==> src/rtl/mul_issue_stage.sv <==
// Two-entry issue pipeline wrapping an external signed 32x32 multiplier; fixes up the
// signed product for MULH/MULHSU/MULHU. Define MUL_OVF_DETECT_EN to enable MUL overflow flag.
module mul_issue_stage (
  input  logic        clk,
  input  logic        rst_n,
  input  logic        in_valid,
  output logic        in_ready,
  input  logic [1:0]  in_op,
  input  logic [31:0] in_a,
  input  logic [31:0] in_b,
  input  logic [3:0]  in_tag,
  output logic [31:0] mul_a,
  output logic [31:0] mul_b,
  input  logic [63:0] mul_product,
  output logic        out_valid,
  input  logic        out_ready,
  output logic [63:0] out_result,
  output logic        out_overflow,
  output logic [3:0]  out_tag
);

  typedef enum logic [1:0] {OP_MUL, OP_MULH, OP_MULHSU, OP_MULHU} mul_op_e;

  typedef struct packed {
    mul_op_e     op;
    logic [31:0] a;
    logic [31:0] b;
    logic [3:0]  tag;
  } req_t;

  typedef struct packed {
    logic [63:0] result;
`ifdef MUL_OVF_DETECT_EN
    logic        ovf;
`endif
    logic [3:0]  tag;
  } rsp_t;

  // vld_pipe[1] = S1 occupied, vld_pipe[2] = S2 occupied
  logic [2:1]  vld_pipe;
  req_t        s1_q;
  rsp_t        s2_q, s2_d;
  logic        adv, accept;
  logic [31:0] hi;
  logic [63:0] p;

  assign adv      = !vld_pipe[2] || out_ready;
  assign in_ready = rst_n && (!vld_pipe[1] || adv);
  assign accept   = in_valid && in_ready;

  assign mul_a = s1_q.a;
  assign mul_b = s1_q.b;

  // Unsigned operands are the signed ones plus 2^32 when bit 31 is set; only the
  // upper half of the product needs the cross-term corrections.
  always_comb begin
    hi = mul_product[63:32];
    if ((s1_q.op == OP_MULHSU || s1_q.op == OP_MULHU) && s1_q.b[31]) hi = hi + s1_q.a;
    if (s1_q.op == OP_MULHU && s1_q.a[31]) hi = hi + s1_q.b;
    p = {hi, mul_product[31:0]};
  end

  always_comb begin
    s2_d = '0;
    s2_d.tag = s1_q.tag;
    case (s1_q.op)
      OP_MUL:  s2_d.result = {{32{p[31]}}, p[31:0]};
      OP_MULHU: s2_d.result = {32'b0, p[63:32]};
      default: s2_d.result = {{32{p[63]}}, p[63:32]};
    endcase
`ifdef MUL_OVF_DETECT_EN
    s2_d.ovf = (s1_q.op == OP_MUL) && !((&p[63:31]) || !(|p[63:31]));
`endif
  end

  always_ff @(posedge clk or negedge rst_n) begin
    if (!rst_n) begin
      vld_pipe <= '0;
      s1_q     <= '0;
      s2_q     <= '0;
    end else begin
      if (adv) vld_pipe[2] <= vld_pipe[1];
      if (adv && vld_pipe[1]) s2_q <= s2_d;
      if (accept) begin
        vld_pipe[1] <= 1'b1;
        s1_q        <= '{op: mul_op_e'(in_op), a: in_a, b: in_b, tag: in_tag};
      end else if (adv) begin
        vld_pipe[1] <= 1'b0;
      end
    end
  end

  assign out_valid  = vld_pipe[2];
  assign out_result = s2_q.result;
  assign out_tag    = s2_q.tag;
`ifdef MUL_OVF_DETECT_EN
  assign out_overflow = s2_q.ovf;
`else
  assign out_overflow = 1'b0;
`endif

endmodule

==> config.mk <==
export PLATFORM = ihp-sg13g2
export DESIGN_NAME = mul_issue_stage
export DESIGN_NICKNAME = d
export VERILOG_FILES = /design/src/rtl/mul_issue_stage.sv
export SDC_FILE = /design/constraint.sdc
export NUM_CORES = 1
export LEC_CHECK = 0
export BUFFER_PORTS_ARGS = -buffer_cell sg13g2_buf_2
export CAP_MARGIN = 20
export CORE_MARGIN = 22
export CORE_UTILIZATION = 41
export DETAILED_ROUTE_END_ITERATION = 12
export GPL_ROUTABILITY_DRIVEN = 0
export PLACE_DENSITY = 0.63
export REMOVE_ABC_BUFFERS = 1
export SYNTH_ARGS = -nofsm -noshare
export SYNTH_HDL_FRONTEND = slang
export SYNTH_SLANG_ARGS = --single-unit
export TNS_END_PERCENT = 30
==> constraint.sdc <==
create_clock -name clk -period 3.9 [get_ports clk]
set_input_delay 0.78 -clock clk [delete_from_list [all_inputs] [get_ports clk]]
set_output_delay 0.78 -clock clk [all_outputs]
set_load 0.05 [all_outputs]
==> ihp-sg13g2_excerpts/config.mk <==
# From ihp-sg13g2/config.mk (excerpt)
# A value set with ?= is a default, which the design's own settings replace.
export DONT_USE_CELLS += \
sg13g2_lgcp_1 \
sg13g2_sighold \
sg13g2_slgcp_1 \
sg13g2_dfrbp_2
export CORE_MARGIN ?= 17.5
export PLACE_DENSITY ?= 0.65
export MIN_ROUTING_LAYER    ?= Metal2
export MAX_ROUTING_LAYER    ?= Metal5
==> ihp-sg13g2_excerpts/tech.lef <==
# From ihp-sg13g2/lef/sg13g2_tech.lef (excerpt)
LAYER Metal1
  TYPE ROUTING ;
  DIRECTION HORIZONTAL ;
  PITCH 0.42 ;
  WIDTH 0.16 ;
END Metal1
LAYER Metal2
  TYPE ROUTING ;
  DIRECTION VERTICAL ;
  PITCH 0.48 ;
  WIDTH 0.20 ;
END Metal2
LAYER Metal3
  TYPE ROUTING ;
  DIRECTION HORIZONTAL ;
  PITCH 0.42 ;
  WIDTH 0.20 ;
END Metal3
LAYER Metal4
  TYPE ROUTING ;
  DIRECTION VERTICAL ;
  PITCH 0.48 ;
  WIDTH 0.20 ;
END Metal4
LAYER Metal5
  TYPE ROUTING ;
  DIRECTION HORIZONTAL ;
  PITCH 0.42 ;
  WIDTH 0.20 ;
END Metal5
# From ihp-sg13g2/lef/sg13g2_stdcell.lef (excerpt)
SITE CoreSite
  CLASS CORE ;
  SIZE 0.48 BY 3.78 ;
END CoreSite
==> ihp-sg13g2_excerpts/setRC.tcl <==
# From ihp-sg13g2/setRC.tcl (excerpt)
# kohm/um and pF/um, for estimates until the routed wires are extracted.
set_layer_rc -layer Metal2 -resistance 2.53519E-03 -capacitance 1.69121E-04
set_layer_rc -layer Metal3 -resistance 1.54329E-03 -capacitance 1.82832E-04
set_layer_rc -layer Metal4 -resistance 6.31424E-04 -capacitance 1.66454E-04
set_layer_rc -layer Metal5 -resistance 6.84051E-04 -capacitance 8.57431E-05
set_wire_rc -signal -resistance 2.07259E-03 -capacitance 1.73072E-04
set_wire_rc -clock -resistance 2.48603E-03 -capacitance 1.44812E-04
==> ihp-sg13g2_excerpts/cells.lib <==
/* Parts of the Liberty data used for synthesis and timing (excerpt, values as in the source). It
   holds, for a selection of cell families, the type with the most total area after synthesis (run
   1). Some cells of the worst setup path after synthesis (run 1) are included. Delay tables are
   given for some arcs of that path, cut to the rows and columns near its slews and loads. Of an
   arc's conditions, only those that set its delay on the path are kept. Everything else is left
   out. */
/* ihp-sg13g2/lib/sg13g2_stdcell_typ_1p20V_25C.lib */
library (sg13g2_stdcell_typ_1p20V_25C) {
  delay_model : table_lookup;
  capacitive_load_unit (1,pf);
  leakage_power_unit : "1pW";
  time_unit : "1ns";
  voltage_unit : "1V";
  nom_temperature : 25;
  nom_voltage : 1.2;
  operating_conditions (sg13g2_stdcell_typ_1p20V_25C) {
    process : 1;
    temperature : 25;
    voltage : 1.2;
  }
  lu_table_template (TIMING_DELAY_7x7ds1) {
    variable_1 : input_net_transition;
    variable_2 : total_output_net_capacitance;
  }
  cell (sg13g2_a221oi_1) {
    area : 14.5152;
    pin (Y) {
      direction : "output";
      function : "!((A1*A2)+(B1*B2)+C1)";
      timing () {
        related_pin : "A2";
        timing_sense : negative_unate;
        timing_type : combinational;
        when : "(A1 * B1 * !B2 * !C1)";
        cell_rise (TIMING_DELAY_7x7ds1) {
          index_1 ("0.0186, 0.0966, 0.174");
          index_2 ("0.001, 0.0234");
          values ( \
            "0.118621, 0.318279", \
            "0.148888, 0.349803", \
            "0.16945, 0.373222" \
          );
        }
      }
    }
    pin (A1) {
      direction : "input";
      capacitance : 0.00296655;
    }
    pin (A2) {
      direction : "input";
      capacitance : 0.00300247;
    }
    pin (B1) {
      direction : "input";
      capacitance : 0.00292453;
    }
    pin (B2) {
      direction : "input";
      capacitance : 0.00302059;
    }
    pin (C1) {
      direction : "input";
      capacitance : 0.0028559;
    }
  }
  cell (sg13g2_and3_1) {
    area : 12.7008;
    pin (X) {
      direction : "output";
      function : "(A*B*C)";
      timing () {
        related_pin : "B";
        timing_sense : positive_unate;
        timing_type : combinational;
        cell_fall (TIMING_DELAY_7x7ds1) {
          index_1 ("0.0186, 0.0966, 0.174");
          index_2 ("0.001, 0.0234");
          values ( \
            "0.0656577, 0.1233", \
            "0.102498, 0.161188", \
            "0.126763, 0.187159" \
          );
        }
      }
    }
    pin (A) {
      direction : "input";
      capacitance : 0.00253572;
    }
    pin (B) {
      direction : "input";
      capacitance : 0.00251441;
    }
    pin (C) {
      direction : "input";
      capacitance : 0.00252248;
    }
  }
  cell (sg13g2_buf_1) {
    area : 7.2576;
    cell_leakage_power : 110.317;
    pin (X) {
      direction : "output";
      function : "A";
      timing () {
        related_pin : "A";
        timing_sense : positive_unate;
        timing_type : combinational;
        cell_rise (TIMING_DELAY_7x7ds1) {
          index_1 ("0.0186, 0.0966");
          index_2 ("0.001, 0.0234, 0.039");
          values ( \
            "0.0497009, 0.115315, 0.158891", \
            "0.0829743, 0.149228, 0.192875" \
          );
        }
      }
    }
    pin (A) {
      direction : "input";
      capacitance : 0.00226339;
    }
  }
  cell (sg13g2_dfrbpq_1) {
    area : 48.9888;
    cell_leakage_power : 510.516;
    pin (Q) {
      direction : "output";
      function : "IQ";
    }
    pin (CLK) {
      direction : "input";
      capacitance : 0.00276968;
    }
    pin (D) {
      direction : "input";
      capacitance : 0.00141962;
    }
    pin (RESET_B) {
      direction : "input";
      capacitance : 0.00508666;
    }
    ff (IQ,IQN) {
      clear : "RESET_B'";
      clocked_on : "CLK";
      next_state : "D";
    }
  }
  cell (sg13g2_mux2_1) {
    area : 18.144;
    cell_leakage_power : 246.339;
    pin (X) {
      direction : "output";
      function : "(!S*A0)+(S*A1)";
    }
    pin (A0) {
      direction : "input";
      capacitance : 0.00278055;
    }
    pin (A1) {
      direction : "input";
      capacitance : 0.00288461;
    }
    pin (S) {
      direction : "input";
      capacitance : 0.00505031;
    }
  }
  cell (sg13g2_nor4_1) {
    area : 10.8864;
    pin (Y) {
      direction : "output";
      function : "!(A+B+C+D)";
      timing () {
        related_pin : "A";
        timing_sense : negative_unate;
        timing_type : combinational;
        cell_fall (TIMING_DELAY_7x7ds1) {
          index_1 ("0.0186, 0.0966");
          index_2 ("0.001, 0.0234");
          values ( \
            "0.0294734, 0.0841917", \
            "0.0639679, 0.132061" \
          );
        }
      }
    }
    pin (A) {
      direction : "input";
      capacitance : 0.00298675;
    }
    pin (B) {
      direction : "input";
      capacitance : 0.003003;
    }
    pin (C) {
      direction : "input";
      capacitance : 0.00297233;
    }
    pin (D) {
      direction : "input";
      capacitance : 0.00283259;
    }
  }
  cell (sg13g2_o21ai_1) {
    area : 9.072;
    pin (Y) {
      direction : "output";
      function : "!((A1+A2)*B1)";
      timing () {
        related_pin : "A2";
        timing_sense : negative_unate;
        timing_type : combinational;
        cell_rise (TIMING_DELAY_7x7ds1) {
          index_1 ("0.0186, 0.0966, 0.174");
          index_2 ("0.001, 0.0234");
          values ( \
            "0.0584838, 0.216364", \
            "0.0878974, 0.251992", \
            "0.108542, 0.286795" \
          );
        }
      }
    }
    pin (A1) {
      direction : "input";
      capacitance : 0.00337155;
    }
    pin (A2) {
      direction : "input";
      capacitance : 0.0033406;
    }
    pin (B1) {
      direction : "input";
      capacitance : 0.00320963;
    }
  }
  cell (sg13g2_or2_1) {
    area : 9.072;
    pin (X) {
      direction : "output";
      function : "(A+B)";
      timing () {
        related_pin : "B";
        timing_sense : positive_unate;
        timing_type : combinational;
        cell_fall (TIMING_DELAY_7x7ds1) {
          index_1 ("0.0186, 0.0966, 0.174, 0.3294");
          index_2 ("0.001, 0.0234");
          values ( \
            "0.0860163, 0.150795", \
            "0.117977, 0.183621", \
            "0.140645, 0.207804", \
            "0.173712, 0.24389" \
          );
        }
      }
    }
    pin (A) {
      direction : "input";
      capacitance : 0.00246875;
    }
    pin (B) {
      direction : "input";
      capacitance : 0.00229712;
    }
  }
  cell (sg13g2_xor2_1) {
    area : 14.5152;
    pin (X) {
      direction : "output";
      function : "(A^B)";
      timing () {
        related_pin : "B";
        timing_sense : non_unate;
        timing_type : combinational;
        cell_fall (TIMING_DELAY_7x7ds1) {
          index_1 ("0.0186, 0.0966, 0.174");
          index_2 ("0.001, 0.0234");
          values ( \
            "0.0390439, 0.134151", \
            "0.0684126, 0.17613", \
            "0.0867431, 0.213214" \
          );
        }
      }
    }
    pin (A) {
      direction : "input";
      capacitance : 0.00574527;
    }
    pin (B) {
      direction : "input";
      capacitance : 0.00513561;
    }
  }
}
### Word-level counts from Yosys, hierarchy flattened

Cells that the tools add are included.

| word-level totals | value |
|---|---|
| input bits | 138 |
| register bits | 140 |

| operators by class | value |
|---|---|
| equal/unequal tests | 2 |
| multiplexer cells | 5 |
| add/sub/neg operators | 2 |
| reductions and logical operators | 12 |

Operator list:

| operator | count |
|---|---|
| $pmux 64 s2 | 1 |
| $add 32x32->32 | 2 |
| $mux 32 | 2 |
| $logic_and 1x1->1 | 5 |
| $eq 2x2->1 const B | 2 |
| $logic_or 1x1->1 | 3 |
| $logic_not 1->1 | 2 |
| $logic_not 2->1 | 1 |
| $mux 1 | 2 |
| $reduce_bool 2->1 | 1 |

### Logic depth before layout (Yosys ltp)

Gate-level depths: netlist (run 1).

| logic depth | value |
|---|---|
| depth after elaboration | 7 |
| mapped depth | 27 |

### Least setup slack after synthesis (run 1)

OpenSTA, ideal clock, no wires.

| timing path | value |
|---|---|
| path type | input-to-reg |
| from | input port mul_product[34] |
| to | register s2_q, in the netlist out_result[31] |
| stages | 27 |
| slack | -71 ps |
| arrival | 3849 ps |
| data required time | 3779 ps |
| cell sequence | buf_1 -> inv_1 -> a221oi_1 -> buf_2 -> o21ai_1 -> o21ai_1 -> buf_2 -> a21o_1 -> buf_2 -> a221oi_1 -> or3_1 -> a221oi_1 -> buf_1 -> o21ai_1 -> nand4_1 -> buf_2 -> nor4_1 -> nor4_1 -> a21oi_1 -> nor3_1 -> xor2_1 -> or2_1 -> and2_1 -> and3_1 -> or3_1 -> and3_1 -> or3_1 |

| between the ends | value |
|---|---|
| longest elaborated chain between the ends | 5 |

RTL lines:

| item | line | text |
|---|---|---|
| from (decl) | 14 | `input logic [63:0] mul_product,` |
| $add 32x32->32 | 58 | `if ((s1_q.op == OP_MULHSU \|\| s1_q.op == OP_MULHU) && s1_q.b[31]) hi = hi + s1_q.a;` |
| $mux 32 * | 58 |  |
| $add 32x32->32 | 59 | `if (s1_q.op == OP_MULHU && s1_q.a[31]) hi = hi + s1_q.b;` |
| $mux 32 * | 59 |  |
| $pmux 64 s2 * | 66 | `case (s1_q.op)` |
| to (signal assigned) | 80 | `s2_q <= '0;` |
| to (signal assigned) | 83 | `if (adv && vld_pipe[1]) s2_q <= s2_d;` |
| to (decl) | 42 | `rsp_t s2_q, s2_d;` |

Every way passes the cells marked *; elsewhere a longest branch is shown, timed or not.
A chain may end at the register's enable or synchronous reset.

### Worst setup path after layout (run 1)

| timing path | value |
|---|---|
| from | input port mul_product[32] |
| to | register s2_q, in the netlist out_result[28] |

Same word-level chain as after synthesis.

### Cells and area after synthesis (run 1), for the excerpt's cell types

Cells by type:

| cell | count | area (sq um) |
|---|---|---|
| dfrbpq_1 | 109 | 5339.8 |
| mux2_1 | 93 | 1687.4 |
| buf_1 | 195 | 1415.2 |
| o21ai_1 | 109 | 988.8 |
| a221oi_1 | 32 | 464.5 |
| xor2_1 | 23 | 333.8 |
| and3_1 | 20 | 254.0 |
| nor4_1 | 23 | 250.4 |
| or2_1 | 20 | 181.4 |
| other types (24) | 719 | 6696.5 |
| all cells | 1343 | 17611.9 |

### Worst setup path after synthesis (run 1), arc by arc

OpenSTA, ideal clock, no wires.

| start of the path | value |
|---|---|
| path type | input-to-reg |
| arrival at the input port | 0.7800 ns |

Arcs:

| cell | arc | edge in and out | slew at the input (ns) | load (pF) | cell delay (ns) | arrival at the output (ns) |
|---|---|---|---|---|---|---|
| buf_1 | A->X | rise->rise | 0.0000 | 0.0185 | 0.0930 | 0.8730 |
| inv_1 | A->Y | rise->fall | 0.0841 | 0.0089 | 0.0625 | 0.9355 |
| a221oi_1 | A2->Y | fall->rise | 0.0452 | 0.0027 | 0.1438 | 1.0793 |
| buf_2 | A->X | rise->rise | 0.1086 | 0.0116 | 0.1137 | 1.1930 |
| o21ai_1 | A1->Y | rise->fall | 0.0390 | 0.0082 | 0.0844 | 1.2774 |
| o21ai_1 | A2->Y | fall->rise | 0.0755 | 0.0027 | 0.0920 | 1.3694 |
| buf_2 | A->X | rise->rise | 0.0714 | 0.0198 | 0.1105 | 1.4799 |
| a21o_1 | A1->X | rise->rise | 0.0531 | 0.0027 | 0.1019 | 1.5818 |
| buf_2 | A->X | rise->rise | 0.0285 | 0.0241 | 0.0963 | 1.6781 |
| a221oi_1 | B2->Y | rise->fall | 0.0602 | 0.0056 | 0.0864 | 1.7644 |
| or3_1 | A->X | fall->fall | 0.1163 | 0.0110 | 0.1986 | 1.9630 |
| a221oi_1 | A1->Y | fall->rise | 0.0591 | 0.0023 | 0.1331 | 2.0961 |
| [3 not listed] | n/a | n/a | n/a | n/a | n/a | n/a |
| buf_2 | A->X | rise->rise | 0.0435 | 0.0207 | 0.0983 | 2.4977 |
| nor4_1 | A->Y | rise->fall | 0.0540 | 0.0030 | 0.0506 | 2.5483 |
| nor4_1 | A->Y | fall->rise | 0.0441 | 0.0085 | 0.2130 | 2.7614 |
| a21oi_1 | A1->Y | rise->fall | 0.2027 | 0.0030 | 0.1036 | 2.8649 |
| nor3_1 | B->Y | fall->rise | 0.0698 | 0.0103 | 0.1715 | 3.0364 |
| xor2_1 | B->X | rise->fall | 0.1686 | 0.0097 | 0.1342 | 3.1706 |
| or2_1 | B->X | fall->fall | 0.0996 | 0.0054 | 0.1316 | 3.3022 |
| and2_1 | B->X | fall->fall | 0.0362 | 0.0081 | 0.0875 | 3.3898 |
| and3_1 | C->X | fall->fall | 0.0363 | 0.0059 | 0.0906 | 3.4804 |
| or3_1 | A->X | fall->fall | 0.0328 | 0.0055 | 0.1528 | 3.6332 |
| and3_1 | B->X | fall->fall | 0.0417 | 0.0026 | 0.0807 | 3.7139 |
| or3_1 | A->X | fall->fall | 0.0218 | 0.0014 | 0.1355 | 3.8494 |

| end of the path | value |
|---|---|
| arrival | 3.8494 ns |
| data required time | 3.7787 ns |
| slack | -0.0707 ns |

==> impl_metrics.json, run 1 <==
{
  "drt_first_pass_iters": 5,
  "cts-root-buf": "buf_8",
  "fmax_mhz": 254,
  "num_antenna_cells": 0,
  "synth.distinct_cells": 33,
  "rows": 54,
  "worstPathMaxFanout": 5,
  "tap-cell-count": 0,
  "slew_viol_final": 0,
  "fin_skew_ns": 0.0373,
  "antenna_found_initial": 0,
  "drive_gt1_share_pct": 19.5,
  "start_util_pct": 41.7,
  "core_area_mm2": 0.0422,
  "avgSynthCellArea_um2": 13.1,
  "cts_sinks": 109,
  "ios": 273,
  "num_vias": 10177,
  "crit_type": "in -> reg",
  "maxCapViolCount": 0,
  "synth-seq-cells": 109,
  "die_h_um": 251,
  "final.fill_count": 2560,
  "area_growth_syn_to_layout_pct": 23.0,
  "finalHoldViolCount": 0,
  "h-tree-depth": 4,
  "setup_ws_ns": -0.0377,
  "ir_drop_mv": 4.46,
  "syn_inst": 1343,
  "synth_top_cell_by_area": "dfrbpq_1",
  "setup_violations": 2,
  "fin_util_pct": 51.3,
  "fin_crit_sh_pct": 101,
  "start_kind": "input pin",
  "io_buffers": 271,
  "rsz0062_at_grt": "yes",
  "die_x_um": 251,
  "min_path_type": "reg -> reg",
  "hold_slack_ns": 0.282,
  "drc_errors": 0,
  "synth_area_mm2": 0.0176,
  "grt_pass1_wl_um": 68200,
  "yosys.area.top_type_share_pct": 30.3,
  "first_iter_violations": 524,
  "gr-total-overflow": 0,
  "grt_use_total_pct": 9.37,
  "die-area_mm2": 0.0631,
  "worst_pin_slew_ns": 0.458,
  "cp.arrival_ns": 4.14,
  "synth_warnings": 1,
  "grt_max_degree": 17,
  "dp_hpwl_um": 37700,
  "required_ns": 4.10,
  "drv_fanout": 1,
  "path_clk_slew_ns": 0.03,
  "cts_tree": "done",
  "numCtsBuffers": 17,
  "grt_pass1_vias": 10169,
  "leakage_nw": 1400,
  "clk_latency_ns": 0.32,
  "synth_area_leaders": "dfrbpq_1, mux2_1, buf_1, o21ai_1, xnor2_1",
  "via_per_inst": 5.89,
  "status": "finished with violations",
  "maxSlewHeadroom_pct": 81.7,
  "critPathCaptureType": "register",
  "yosysSeqAreaShare_pct": 30.3,
  "p_total_w": 0.00555,
  "cts_buffer_depth": 2,
  "wl_per_cell_um": 26.5,
  "fin_nets": 1864,
  "fin_crit_ns": 3.94,
  "wl_um": 45700,
  "violations": "max-fanout violations, negative setup slack",
  "ant_nets": 0,
  "pwr_density_cell_mw_per_mm2": 256
}
## stage by stage
stage | instances | setup TNS, ns | worst slack [ns] | area, um2
detailed placement | 1688 | -3.05 | -0.412 | 20600
global route | 1727 | -2.05 | -0.247 | 21700
floorplan | 1132 | -51.87 | -1.46 | 16000
global placement | 1688 | -2.05 | -0.291 | 20600
finish | 1727 | -0.0441 | -0.0377 | 21700
CTS | 1712 | 0 | 0.000999 | 21400
## cell type report
type / count / area, um2 / share of cell area, %
tie: 1 / 7.26 / 0.0335
inverter: 42 / 229 / 1.05
clock buffer: 17 / 749 / 3.46
clock inverter: 3 / 16.3 / 0.0754
sequential: 109 / 5340 / 24.6
timing repair buffer: 575 / 4780 / 22.1
multi-input combinational: 980 / 10500 / 48.7
## placed cells by master (no fill, tap or decap), drive strengths merged, types with 21 or more instances in the layout
master and n:
and2 33, nor2 119, xor2 23, a21o 22
nand2b 29, nor3 35, nand2 121, a221oi 32
buf 592, o21ai 109, inv 45, mux2 93
dfrbpq 109, nand3 59, nand4 22, nor4 26
nand3b 21, a21oi 82, xnor2 62
## state kept, by name (all words and copies together) (netlist names)
name / cells
out_result: 33
mul_a: 32
s1_q: 6
mul_b: 32
out_tag: 4
vld_pipe: 2
## routing by layer
layer	wire length, um	vias to the layer above	GRT usage, %
Metal1	-	5397	-
Metal2	23400	4578	22.5
Metal3	21200	202	15.6
Metal4	1180	0	0.133
Metal5	0	-	0
## logic make-up (layout without fill, tap and decap cells)
group	count (synthesis)	after routing	share of synthesized area (%)
simple gates	544	544	27.7
compound gates	258	258	14.9
buf+inv	253	637	10.4
flops	109	109	30.3
mux	93	93	9.58
xor+xnor	85	85	7.01
other cells	1	1	0.0412
## synthesized netlist by cell type (all sizes together)
library cell,count
a221oi,32
nor4,26
and2,33
or4,5
xnor2,62
or2,20
nand2,121
nand3b,21
mux2,93
nor3,35
and3,20
o21ai,109
nand4,22
a21oi,82
nand3,59
or3,7
inv,42
nor2,119
buf,211
nor2b,18
a21o,22
tielo,1
and4,9
nand2b,29
dfrbpq,109
a22oi,13
xor2,23
## path summary, 6_finish.rpt
check	slack, ns	to	start	cells past startpoint
max in group asynchronous	2.08	mul_a[29]	rst_n	5
worst max-delay path	-0.04	out_result[28]	mul_product[32]	26
worst min register to register	0.28	out_result[7]	out_result[7]	2
min in group asynchronous	0.74	mul_a[10]	rst_n	1
worst min-delay path	0.28	out_result[7]	out_result[7]	2
worst max register to register	0.19	out_result[28]	mul_a[1]	25
## worst max-delay path: stages
cell      delay [ns]
buf_16          0.05
nand3_1         0.10
a221oi_1        0.16
buf_2           0.13
o21ai_1         0.10
o21ai_1         0.12
buf_2           0.14
a21oi_2         0.09
o21ai_1         0.18
a221oi_1        0.13
nor4_2          0.26
a21oi_2         0.12
nor4_2          0.23
buf_1           0.13
nor4_2          0.04
o21ai_1         0.05
nand4_1         0.17
buf_1           0.11
nand3_1         0.05
nand4_1         0.16
a21o_1          0.16
a221oi_1        0.18
mux2_1          0.20
xnor2_1         0.10
o21ai_1         0.09
mux2_1          0.11
## timing repair
item / 4_1_cts / 5_1_grt
pin swaps: 5 / 43
gates resized for setup: 2 / 26
setup buffers: 4 / 19
endpoints found under the setup margin: 3 / 13
hold buffers: 0 / 0
## where the power goes
group          switching (W)  internal (W)
sequential          0.000160       0.00185
clock               0.000357      0.000618
combinational        0.00160      0.000961
total                0.00212       0.00343
No activity file was read; power rests on OpenSTA's default activity.
==> run 2: changes to the inputs <==
Settings changed: CTS_BUF_LIST set to sg13g2_buf_16.
==> run 2 against run 1 <==
Compared with the run above:
- the flow still finishes with violations (max-fanout violations, negative setup slack)
- clock skew rose by 0.0020 ns
- design area up 0.25%
- via count up 0.47%
- combinational power is essentially flat
- setup slack lost 0.066 ns
- core utilization is 0.13 points higher
- critical path depth fell by 1
- sequential share of layout area shrank 0.062 points
- routed wire length increased by 0.37%
- non-clock buffer count up 1
- first-iteration DRC count grew 5.5%
- global-route usage about the same
==> impl_metrics.json, run 2 (same netlist as run 1, synthesis figures left out) <==
{
  "layout_commonest_cell": "buf_2",
  "fin_crit_ns": 4.00,
  "required_ns": 4.02,
  "h-tree-depth": 4,
  "io_buffers": 271,
  "fmax_mhz": 250,
  "worstPathMaxFanout": 4,
  "drt_first_pass_iters": 5,
  "min_path_type": "reg -> reg",
  "path_clk_slew_ns": 0.03,
  "path_delay_family": "compound AO/OA/AOI/OAI gates",
  "p_total_w": 0.00557,
  "drv_fanout": 1,
  "final_cell_area_mm2": 0.0217,
  "violations": "max-fanout violations, negative setup slack",
  "setup_ws_ns": -0.103,
  "ios": 273,
  "critPathCaptureType": "register",
  "wl_per_cell_um": 26.6,
  "fin_crit_sh_pct": 103,
  "start_util_pct": 41.7,
  "grt_pass1_wl_um": 68500,
  "status": "finished with violations",
  "clk_latency_ns": 0.24,
  "via_per_inst": 5.92,
  "gr-total-overflow": 0,
  "die-area_mm2": 0.0631,
  "dp_hpwl_um": 37700,
  "first_iter_violations": 553,
  "finalHoldViolCount": 0,
  "fin_util_pct": 51.4,
  "antenna_found_initial": 0,
  "postCtsHoldBufs": 0,
  "maxCapViolCount": 0,
  "slowest_delay_ns": 0.26,
  "grt_max_degree": 17,
  "slowest_stage": "nor4_2",
  "rows": 54,
  "critPathBufInv": 4,
  "holdPathStages": 2,
  "cts_sinks": 109,
  "placed_cell_area_mm2": 0.0206,
  "grt_use_total_pct": 9.41,
  "grt_pass1_vias": 10211,
  "setup_violations": 3,
  "layout_common_cells": "buf_2, buf_1, nor2_1, nand2_1",
  "largest_register_ffs": 33,
  "fin_nets": 1865,
  "reg2reg_depth": 24,
  "pwr_density_cell_mw_per_mm2": 257,
  "fin_skew_ns": 0.0393,
  "area_growth_syn_to_layout_pct": 23.4,
  "cts_buffer_depth": 2,
  "slew_viol_final": 0,
  "ir_drop_mv": 4.17,
  "cp.arrival_ns": 4.12,
  "leakage_nw": 1390,
  "maxSlewHeadroom_pct": 81.9,
  "die_x_um": 251,
  "critical_path_depth": 25,
  "die_h_um": 251,
  "cpMostUsedCell": "o21ai_1",
  "ant_nets": 0,
  "drc_errors": 0,
  "rsz0062_at_grt": "yes",
  "wl_um": 45900,
  "worst_pin_slew_ns": 0.453,
  "drive_gt1_share_pct": 19.7,
  "crit_type": "in -> reg",
  "start_kind": "input pin",
  "numCtsBuffers": 17,
  "num_vias": 10225,
  "cts-root-buf": "buf_16",
  "hold_slack_ns": 0.281,
  "tap-cell-count": 0,
  "cts_tree": "done",
  "core_area_mm2": 0.0422,
  "num_antenna_cells": 0
}
## run 2: changes by cell type in the layout (fill, tap and decap cells not counted), moves of 2 or more
cell,before,now
nor4_2,6,8
nor4_1,20,18
buf_8,3,1
buf_1,281,284
## run 2: path summary, 6_finish.rpt
| kind | startpoint | to | slack [ns] |
|---|---|---|---|
| setup / recovery | mul_product[32] | out_result[28] | -0.10 |
| hold / removal | out_result[7] | out_result[7] | 0.28 |
| setup reg to reg | mul_b[31] | out_result[28] | 0.20 |
| hold reg to reg | out_result[7] | out_result[7] | 0.28 |
| max in group asynchronous | rst_n | mul_a[29] | 2.00 |
| min in group asynchronous | rst_n | mul_a[10] | 0.82 |
## run 2: worst register-to-register path, stage by stage (launching register included)
cell	delay, ns
dfrbpq_1	0.18
buf_1	0.15
nand2_2	0.15
buf_1	0.18
buf_1	0.17
buf_1	0.19
nand2_1	0.07
nand3_1	0.08
or4_1	0.22
a22oi_1	0.16
nand3b_1	0.12
a221oi_1	0.24
a21o_1	0.14
a21oi_2	0.06
o21ai_1	0.11
nand4_1	0.18
buf_1	0.11
nand3_1	0.05
nand4_1	0.17
a21o_1	0.16
a221oi_1	0.18
mux2_1	0.20
xnor2_1	0.10
o21ai_1	0.09
mux2_1	0.11
## run 2: area by class of cell
cell class / count / area (um2)
Clock buffer: 17 / 771
Clock inverter: 3 / 16.3
Fill cell: 2567 / 20500
Inverter: 42 / 230
Multi-Input combinational cell: 980 / 10600
Sequential cell: 109 / 5340
Tie cell: 1 / 7.26
Timing Repair Buffer: 576 / 4770
## run 2: routing by layer
| metal | wire length, um | track usage (%) |
|---|---|---|
| Metal5 | 7 | 0 |
| Metal4 | 1340 | 0.133 |
| Metal3 | 21300 | 15.6 |
| Metal2 | 23300 | 22.6 |
## run 2: per-stage QoR
stage / worst slack [ns] / cells / setup TNS, ns
2_1_floorplan: -1.46 / 1132 / -51.87
3_3_place_gp: -0.291 / 1688 / -2.05
3_5_place_dp: -0.412 / 1688 / -3.05
4_1_cts: -0.000610 / 1717 / -0.000610
5_1_grt: -0.316 / 1728 / -2.84
6_report: -0.103 / 1728 / -0.154
## run 2: repair_timing
item | in CTS | in global routing
endpoints found under the hold margin | 0 | 0
endpoints found under the setup margin | 6 | 16
setup buffers | 9 | 15
pin swaps | 17 | 47
gates resized for setup | 7 | 25
## run 2: where the power goes
group          switching [W]  internal [W]
clock               0.000359      0.000632
combinational        0.00161      0.000961
sequential          0.000161       0.00185
total                0.00213       0.00344
